$ cat src/rtl/fetch_ctrl.sv
`default_nettype none
// ============================================================================
// Module   : fetch_ctrl
// Brief    : Sequenced instruction fetch with stall skid buffer and branch
//            redirect. Optional fetch counter enabled by FETCH_CTRL_PERF_EN.
// Revision : 1.0 - initial release
// ============================================================================
module fetch_ctrl #(
    parameter int          MEM_SIZE = 10,
    parameter logic [31:0] RESET_PC = 32'd0
) (
    input  logic        clk,
    input  logic        rst,
    input  logic        stall,
    input  logic        isBranchTaken,
    input  logic [31:0] in_Addr,
    output logic        mem_req,
    output logic [31:0] mem_addr,
    input  logic        mem_ack,
    input  logic [31:0] mem_rdata,
    output logic [31:0] Inst_Out,
    output logic [31:0] PC_Out,
    output logic        inst_valid,
`ifdef FETCH_CTRL_PERF_EN
    output logic [31:0] fetch_cnt,
`endif
    output logic        flush
);

    localparam logic [31:0] c_mem_size = 32'(MEM_SIZE);

    typedef enum logic [2:0] {
        S_IDLE = 3'd0,
        S_REQ  = 3'd1,
        S_HOLD = 3'd2,
        S_DROP = 3'd3,
        S_HALT = 3'd4
    } state_t;

    state_t      r_state;
    state_t      w_next_state;
    logic [31:0] r_pc;
    logic [31:0] r_drop_addr;
    logic [31:0] r_inst;
    logic [31:0] r_pc_out;
    logic [31:0] r_skid_inst;
    logic [31:0] r_skid_pc;
    logic        r_valid;
    logic        r_skid_valid;
    logic        r_flush;
    logic [31:0] w_pc_inc;
    logic        w_consume;
    logic        w_load_out;
    logic        w_load_skid;
    logic        w_skid_to_out;
    logic        w_advance;

    assign w_pc_inc   = r_pc + 32'd1;
    assign w_consume  = r_valid & ~stall;
    assign mem_req    = (r_state == S_REQ) || (r_state == S_DROP);
    // While draining a squashed request the old address must stay on the bus.
    assign mem_addr   = (r_state == S_DROP) ? r_drop_addr : r_pc;
    assign Inst_Out   = r_inst;
    assign PC_Out     = r_pc_out;
    assign inst_valid = r_valid;
    assign flush      = r_flush;

    always_ff @(posedge clk or posedge rst) begin
        if (rst) begin
            r_state <= S_IDLE;
        end else begin
            r_state <= w_next_state;
        end
    end

    always_comb begin
        w_next_state  = r_state;
        w_load_out    = 1'b0;
        w_load_skid   = 1'b0;
        w_skid_to_out = 1'b0;
        w_advance     = 1'b0;
        if (isBranchTaken) begin
            if ((r_state == S_REQ) && !mem_ack) begin
                w_next_state = S_DROP;
            end else if (in_Addr < c_mem_size) begin
                w_next_state = S_REQ;
            end else begin
                w_next_state = S_HALT;
            end
        end else begin
            case (r_state)
                S_IDLE: w_next_state = (r_pc < c_mem_size) ? S_REQ : S_HALT;
                S_REQ: begin
                    if (mem_ack) begin
                        w_advance = 1'b1;
                        if (!r_valid || w_consume) begin
                            w_load_out   = 1'b1;
                            w_next_state = (w_pc_inc >= c_mem_size) ? S_HALT : S_REQ;
                        end else begin
                            w_load_skid  = 1'b1;
                            w_next_state = S_HOLD;
                        end
                    end
                end
                S_HOLD: begin
                    if (w_consume) begin
                        w_skid_to_out = r_skid_valid;
                        w_next_state  = (r_pc >= c_mem_size) ? S_HALT : S_REQ;
                    end
                end
                S_DROP: begin
                    if (mem_ack) begin
                        w_next_state = (r_pc < c_mem_size) ? S_REQ : S_HALT;
                    end
                end
                S_HALT:  w_next_state = S_HALT;
                default: w_next_state = S_IDLE;
            endcase
        end
    end

    always_ff @(posedge clk or posedge rst) begin
        if (rst) begin
            r_pc         <= RESET_PC;
            r_drop_addr  <= RESET_PC;
            r_inst       <= 32'd0;
            r_pc_out     <= 32'd0;
            r_skid_inst  <= 32'd0;
            r_skid_pc    <= 32'd0;
            r_valid      <= 1'b0;
            r_skid_valid <= 1'b0;
            r_flush      <= 1'b0;
        end else begin
            r_flush <= isBranchTaken;
            if (isBranchTaken) begin
                r_pc         <= in_Addr;
                r_valid      <= 1'b0;
                r_skid_valid <= 1'b0;
                if (w_next_state == S_DROP) begin
                    r_drop_addr <= r_pc;
                end
            end else begin
                if (w_advance) begin
                    r_pc <= w_pc_inc;
                end
                if (w_load_out) begin
                    r_inst   <= mem_rdata;
                    r_pc_out <= r_pc;
                    r_valid  <= 1'b1;
                end else if (w_skid_to_out) begin
                    r_inst       <= r_skid_inst;
                    r_pc_out     <= r_skid_pc;
                    r_valid      <= 1'b1;
                    r_skid_valid <= 1'b0;
                end else if (w_consume) begin
                    r_valid <= 1'b0;
                end
                if (w_load_skid) begin
                    r_skid_inst  <= mem_rdata;
                    r_skid_pc    <= r_pc;
                    r_skid_valid <= 1'b1;
                end
            end
        end
    end

`ifdef FETCH_CTRL_PERF_EN
    logic [31:0] r_fetch_cnt;

    always_ff @(posedge clk or posedge rst) begin
        if (rst) begin
            r_fetch_cnt <= 32'd0;
        end else if (w_consume) begin
            r_fetch_cnt <= r_fetch_cnt + 32'd1;
        end
    end

    assign fetch_cnt = r_fetch_cnt;
`endif

endmodule
`default_nettype wire

$ cat config.mk
export PLATFORM = asap7
export DESIGN_NAME = fetch_ctrl
export DESIGN_NICKNAME = d
export VERILOG_FILES = /design/src/rtl/fetch_ctrl.sv
export SDC_FILE = /design/constraint.sdc
export NUM_CORES = 1
export LEC_CHECK = 0
export ABC_AREA = 1
export BUFFER_PORTS_ARGS = -buffer_cell BUFx2_ASAP7_75t_R
export CORE_ASPECT_RATIO = 1.1
export CORE_UTILIZATION = 56
export CORNER = TC
export CTS_BUF_LIST = BUFx8_ASAP7_75t_R
export CTS_CLUSTER_SIZE = 20
export DETAILED_ROUTE_END_ITERATION = 10
export PLACE_DENSITY = 0.76
export SETUP_SLACK_MARGIN = 40.0
export SLEW_MARGIN = 20
export SYNTH_ARGS = -nofsm -noshare
export SYNTH_HDL_FRONTEND = slang
export SYNTH_SLANG_ARGS = --single-unit
export TNS_END_PERCENT = 5
$ cat constraint.sdc
# times in ps, capacitances in fF
create_clock -name clk -period 745 [get_ports clk]
set_clock_uncertainty 20 [all_clocks]
set_input_delay 37.25 -clock clk [delete_from_list [all_inputs] [get_ports clk]]
set_output_delay 37.25 -clock clk [all_outputs]
set_load 5 [all_outputs]
==> impl_metrics.json, run 1 <==
{
  "syn_area_per_cell_um2": 0.135,
  "rsz0062_at_grt": "no",
  "dp.final_hpwl_um": 2440,
  "diodes": 0,
  "synth_seq_cells": 198,
  "path_max_fanout": 66,
  "avgViaCountPerCell": 7.27,
  "mostFrequentLayoutCells": "266 x BUFx2, 219 x INVx1, 198 x DFFASRHQNx1, 198 x TIEHIx1, 171 x AND3x1",
  "p_sw_share_pct": 38.2,
  "post-route-min-period_ps": 503,
  "final_common_cell": "BUFx2",
  "hold_viol_final": 0,
  "worst_slew_pin_slew_ps": 248,
  "power_density_mw_per_mm2": 3950,
  "num_io_pins": 168,
  "grt_usage_pct": 12.3,
  "detail-route-antenna-nets": 0,
  "vias": 12600,
  "seq_area_frac_synth_pct": 47.0,
  "syn_inst": 1182,
  "dp_cells": 1599,
  "die_height_um": 19.7,
  "synthAdderAreaFrac_pct": 0,
  "place.gp.congestion": 0.581,
  "finish.utilization_pct": 68.3,
  "worstPathArrival_ps": 541,
  "synth_comb_area_leader": "simple AND/OR/NAND/NOR gates",
  "clk_pin_slew_ps": 20,
  "cts_sinks": 198,
  "fin_crit_sh_pct": 67.5,
  "setup_viol": 0,
  "initial_core_util_pct": 56.7,
  "p_int_uw": 469,
  "hold_path.class": "primary input to asynchronous set/reset pin",
  "grt_pass1_wl_um": 5710,
  "dieArea_um2": 356,
  "cts_made_buffers": 17,
  "maxCapViolations": 0,
  "status": "finished clean",
  "clock_latency_ps": 66,
  "final_cells": 1735,
  "gr-total-overflow": 0,
  "area.sequential_um2": 75.1,
  "yosys_warnings": 1,
  "path_class": "flop to flop",
  "p_leak_nw": 124,
  "synth_area_um2": 160,
  "io_buffer_count": 167,
  "row_count": 65,
  "multi_input_area_um2": 68.5,
  "worst_slack_ps": 242,
  "synthXorXnorAreaFrac_pct": 1.71,
  "cts_setup_buffers": 0,
  "fillers": 1512,
  "synth-simple-area-share_pct": 22.9,
  "setup_tns_ps": 0,
  "drt-initial-drc-count": 383,
  "layout.nets": 1662,
  "p_comb_share_pct": 32.4,
  "synth-compound-area-share_pct": 18.3,
  "routedWlPerCell_um": 2.10,
  "core_area_um2": 281,
  "p_sw_uw": 290,
  "clock_path_buffers": 2,
  "die_w_um": 18.1,
  "grt_pass1_vias": 11400,
  "htree_levels": 4,
  "grt_max_degree": 136,
  "wl_um": 3650,
  "worstPathRequired_ps": 783,
  "endpoint_kind": "flop",
  "cts_root_buf": "BUFx8",
  "slew_viol_final": 0,
  "cts_tree": "built",
  "pwr-share-seq_pct": 40.4,
  "drc": 0,
  "ir_drop_mv": 1.95,
  "clock_power_share_pct": 27.2,
  "cp-start-kind": "flop",
  "dp_slack_ps": 258,
  "drive_gt1_share_pct": 22.7,
  "slew_headroom_pct": 22.5,
  "worstRegToRegCells": 7,
  "timing.fmax_mhz": 1990,
  "area_delta_synth_final_pct": 20.4,
  "ys_types": 32,
  "dr.pass1.iters": 4
}
[path summary, 6_finish.rpt]
| kind | to | slack, ps | startpoint |
|---|---|---|---|
| max | PC_Out[4] | 242 | r_state[1] |
| min | r_skid_inst[20] | 0.02 | rst |
| max reg2reg | PC_Out[4] | 242 | r_state[1] |
| min reg2reg | r_skid_pc[11] | 50 | r_skid_pc[11] |
| max in group asynchronous | r_pc[0] | 490 | rst |
| min in group clk | r_skid_inst[5] | 2 | mem_rdata[5] |
[power groups by stage]
stage               clock network [mW]  registers (mW)  logic, mW
finish                           0.207           0.306      0.246
global route                     0.216           0.309      0.257
CTS                              0.208           0.307      0.244
detailed placement                   0           0.313      0.235
global placement                     0           0.312      0.234
floorplan                            0           0.307      0.181
[worst max-delay path, cell delays in order, from the launching register on]
cell,delay [ps]
DFFASRHQNx1,78
INVx1,22
AND3x1,30
AND3x1,37
AND3x1,29
BUFx3,70
NOR2x2,122
AO221x1,63
[synthesized netlist by cell type, drive strengths merged]
library cell	n	share of area (%)
AND4	8	0.51
AOI211	1	0.11
NAND2	58	3.3
BUF	85	4.0
AND2	22	1.2
NAND3	4	0.40
AO21	134	7.3
AO31	1	0.15
INV	221	6.1
AND3	171	9.4
TIEHI	1	0.027
OR2	3	0.16
AO32	1	0.073
OR3	3	0.16
AO22	1	0.082
OR4	6	0.38
NOR3	6	0.60
NOR2	117	6.6
AO221	96	8.8
XOR2	17	1.7
OAI21	10	0.73
AND5	3	0.22
DFFASRHQN	198	47
OA21	2	0.13
AOI21	12	0.88
OR5	1	0.073
[state kept, by name (all words and copies together), names as in the netlist]
signal,cells
PC_Out,32
flush,1
inst_valid,1
Inst_Out,32
r_drop_addr,32
r_skid_valid,1
r_skid_inst,32
r_state,3
r_pc,32
r_skid_pc,32
[metal layers]
metal  wire length, um  share of wire (%)  track usage [%]  vias to the layer above
M1                   -                  -                -                     4552
M2                1240                 34             28.5                     6968
M3                1850                 51             25.8                      972
M4                 452                 12             2.82                      118
M5                 116                3.2             3.03                        2
M6                   0                  0                0                        0
M7                   0                  0                0                        -
[metrics by stage]
stage	hold WS, ps	power [mW]	cell area, um^2
2_1_floorplan	6.87	0.488	168
3_3_place_gp	46.9	0.546	179
3_5_place_dp	47.1	0.548	179
4_1_cts	0.301	0.758	190
5_1_grt	-0.00955	0.783	192
6_report	0.0239	0.760	192
[kinds of logic (layout without fill, tap and decap cells)]
family	after synthesis	count (layout)
other	1	198
AND/OR/NAND/NOR	402	402
AO/OA/AOI/OAI	258	258
flip-flops	198	198
XOR/XNOR	17	17
buffers and inverters	306	532
[area by class of cell]
| cell class | count | area share [%] |
|---|---|---|
| Clock buffer | 19 | 1.73 |
| Clock inverter | 12 | 0.713 |
| Inverter | 221 | 5.08 |
| Multi-Input combinational cell | 677 | 35.6 |
| Sequential cell | 198 | 39.1 |
| Tap cell | 130 | 1.97 |
| Tie cell | 198 | 4.51 |
| Timing Repair Buffer | 280 | 11.3 |
[timing repair]
item / 4_1_cts / 5_1_grt
hold buffers: 89 / 10
hold endpoints to repair: 160 / 10
resized for setup: 0 / 0
No activity file was read; power rests on OpenSTA's default activity.
==> run 2, diff against run 1 <==
- ABC_AREA: 1 -> 0
- clock period: 745 -> 530 ps (I/O delays scaled with it)
==> run 2 against run 1 <==
Maximum frequency is 11% higher. Core utilization is 2.7 points higher. Cell area is 2.0% higher. Critical path type unchanged.
==> impl_metrics.json, run 2 <==
{
  "status": "finished clean",
  "die_height_um": 19.6,
  "initial_core_util_pct": 57.3,
  "finish.utilization_pct": 71.0,
  "synth_top_flop_cell": "DFFASRHQNx1",
  "vias": 12200,
  "timing.fmax_mhz": 2210,
  "ys_top_cells_by_count": "198 x DFFASRHQNx1, 171 x INVx1, 137 x NAND2x1",
  "p_sw_share_pct": 35.7,
  "seq_area_frac_synth_pct": 47.4,
  "htree_levels": 4,
  "hold_buffers": 177,
  "clock_latency_ps": 67,
  "clk_pin_slew_ps": 22,
  "endpoint_kind": "flop",
  "p_int_uw": 822,
  "drc": 0,
  "gr-total-overflow": 0,
  "fin_area_um2": 196,
  "path_class": "flop to flop",
  "detail-route-antenna-nets": 0,
  "cts_tree": "built",
  "syn_area_per_cell_um2": 0.138,
  "slew_viol_final": 0,
  "cts_setup_buffers": 0,
  "setup_viol": 0,
  "grt_pass1_wl_um": 5560,
  "synthArstFlopShare_pct": 100,
  "row_count": 64,
  "dieArea_um2": 354,
  "power_density_mw_per_mm2": 6530,
  "p_leak_nw": 139,
  "drive_gt1_share_pct": 40.6,
  "yosys.area.top_type": "DFFASRHQNx1",
  "worstPathArrival_ps": 481,
  "clock_path_buffers": 2,
  "synth_seq_cells": 198,
  "area_delta_synth_final_pct": 23.9,
  "cts_sinks": 198,
  "grt_usage_pct": 11.9,
  "cts_root_buf": "BUFx8",
  "slew_headroom_pct": 29.1,
  "post-route-min-period_ps": 453,
  "yosys_warnings": 1,
  "syn_inst": 1148,
  "rsz0062_at_grt": "no",
  "maxCapViolations": 0,
  "avgViaCountPerCell": 6.82,
  "path_max_fanout": 12,
  "grt_max_degree": 106,
  "routedWlPerCell_um": 1.93,
  "die_w_um": 18.0,
  "grt_pass1_vias": 11100,
  "dp.final_hpwl_um": 2240,
  "fin_crit_sh_pct": 85.5,
  "drt-initial-drc-count": 366,
  "fillers": 1528,
  "diodes": 0,
  "clock_power_share_pct": 22.9,
  "cp-start-kind": "flop",
  "cts_resized": 0,
  "p_sw_uw": 457,
  "layout.nets": 1712,
  "hold_path.class": "primary input to flop",
  "yosysMostFrequentCell": "DFFASRHQNx1",
  "place.gp.congestion": 0.575,
  "synth_area_leaders": "DFFASRHQNx1 47%, NAND2x1 7.6%, OA21x2 7.2%, AO21x1 6.0%, OA211x2 5.1%",
  "hold_viol_final": 0,
  "worstPathRequired_ps": 557,
  "synth_area_um2": 158,
  "cts_made_buffers": 17,
  "dr.pass1.iters": 4,
  "synthDominantCellAreaShare_pct": 47.4,
  "ys_types": 33,
  "pwr-share-seq_pct": 41.2,
  "p_comb_share_pct": 35.9,
  "io_buffer_count": 167,
  "mostFrequentLayoutCells": "345 x BUFx2, 198 x DFFASRHQNx1, 198 x TIEHIx1, 170 x INVx1, 137 x NAND2x1",
  "core_area_um2": 276,
  "setup_tns_ps": 0,
  "num_io_pins": 168,
  "wl_um": 3440,
  "dpl_cell_area_um2": 178,
  "final_common_cell": "BUFx2",
  "worst_slew_pin_slew_ps": 227,
  "ir_drop_mv": 3.04
}
## run 2: cell types whose count changed after synthesis, moves of 23 or more
cell | previous run | this run
XNOR2x2 | 0 | 23
OR2x2 | 3 | 42
OA21x2 | 2 | 111
AOI21x1 | 12 | 37
NAND2x1 | 56 | 137
OA211x2 | 0 | 69
INVx1 | 220 | 171
NOR2x1 | 113 | 7
AO21x1 | 134 | 108
AND3x1 | 171 | 45
AO221x1 | 95 | 1
## run 2: per-layer routing
layer	GRT usage [%]	vias up	wire, um
M7	0	-	0
M1	-	4572	-
M2	29.4	6702	1270
M5	2.58	0	88
M3	23.8	803	1690
M4	2.73	91	393
M6	0	0	0
## run 2: area by class of cell
| class | count | area, um^2 | share of cell area, % |
|---|---|---|---|
| Sequential cell | 198 | 75.1 | 38.3 |
| Multi-Input combinational cell | 694 | 69.3 | 35.4 |
| Timing Repair Buffer | 363 | 27.0 | 13.8 |
| Tie cell | 198 | 8.66 | 4.42 |
| Inverter | 171 | 7.54 | 3.85 |
| Tap cell | 128 | 3.73 | 1.90 |
| Clock buffer | 18 | 3.15 | 1.61 |
| Clock inverter | 14 | 1.63 | 0.833 |
## run 2: critical path, cell delays in order, from the launching register on
cell and delay [ps]:
DFFASRHQNx1 80, OR4x1 69, OR3x1 72, OR3x1 55, XNOR2x2 34, AND4x1 29, AND5x2 42, AO32x2 29
## run 2: logic make-up after synthesis
family                    share of synthesized area (%)
and+or+nand+nor                                    19.0
buffers and inverters                              8.74
AOI/OAI and AO/OA                                  22.2
DFF                                                47.4
other                                            0.0276
xor gates and xnor gates                           2.66
## run 2: path summary, 6_finish.rpt
kind / from / endpoint / slack, ps / depth (start not counted)
setup / recovery: r_pc[2] / r_state[0] / 77 / 7
hold / removal: stall / inst_valid / 2 / 4
setup reg to reg: r_pc[2] / r_state[0] / 77 / 7
hold reg to reg: r_drop_addr[2] / r_drop_addr[2] / 49 / 2
max in group asynchronous: rst / r_pc[19] / 315 / 5
min in group asynchronous: rst / Inst_Out[15] / 11 / 4
## run 2: stage by stage
step           power [mW]  worst slack, ps  cells  hold slack [ps]
2_1_floorplan       0.862              134   1345            -3.88
3_3_place_gp        0.950             88.5   1574             31.3
3_5_place_dp        0.953             84.3   1574             31.5
4_1_cts              1.28             82.2   1783            0.673
5_1_grt              1.32             68.0   1784            0.414
6_report             1.28             76.6   1784             1.96
## run 2: power groups by stage
stage / Clock, mW / Sequential, mW / Combinational, mW
floorplan: 0 / 0.525 / 0.337
global placement: 0 / 0.535 / 0.415
global route: 0.307 / 0.532 / 0.480
CTS: 0.295 / 0.527 / 0.459
finish: 0.293 / 0.527 / 0.460
detailed placement: 0 / 0.536 / 0.418
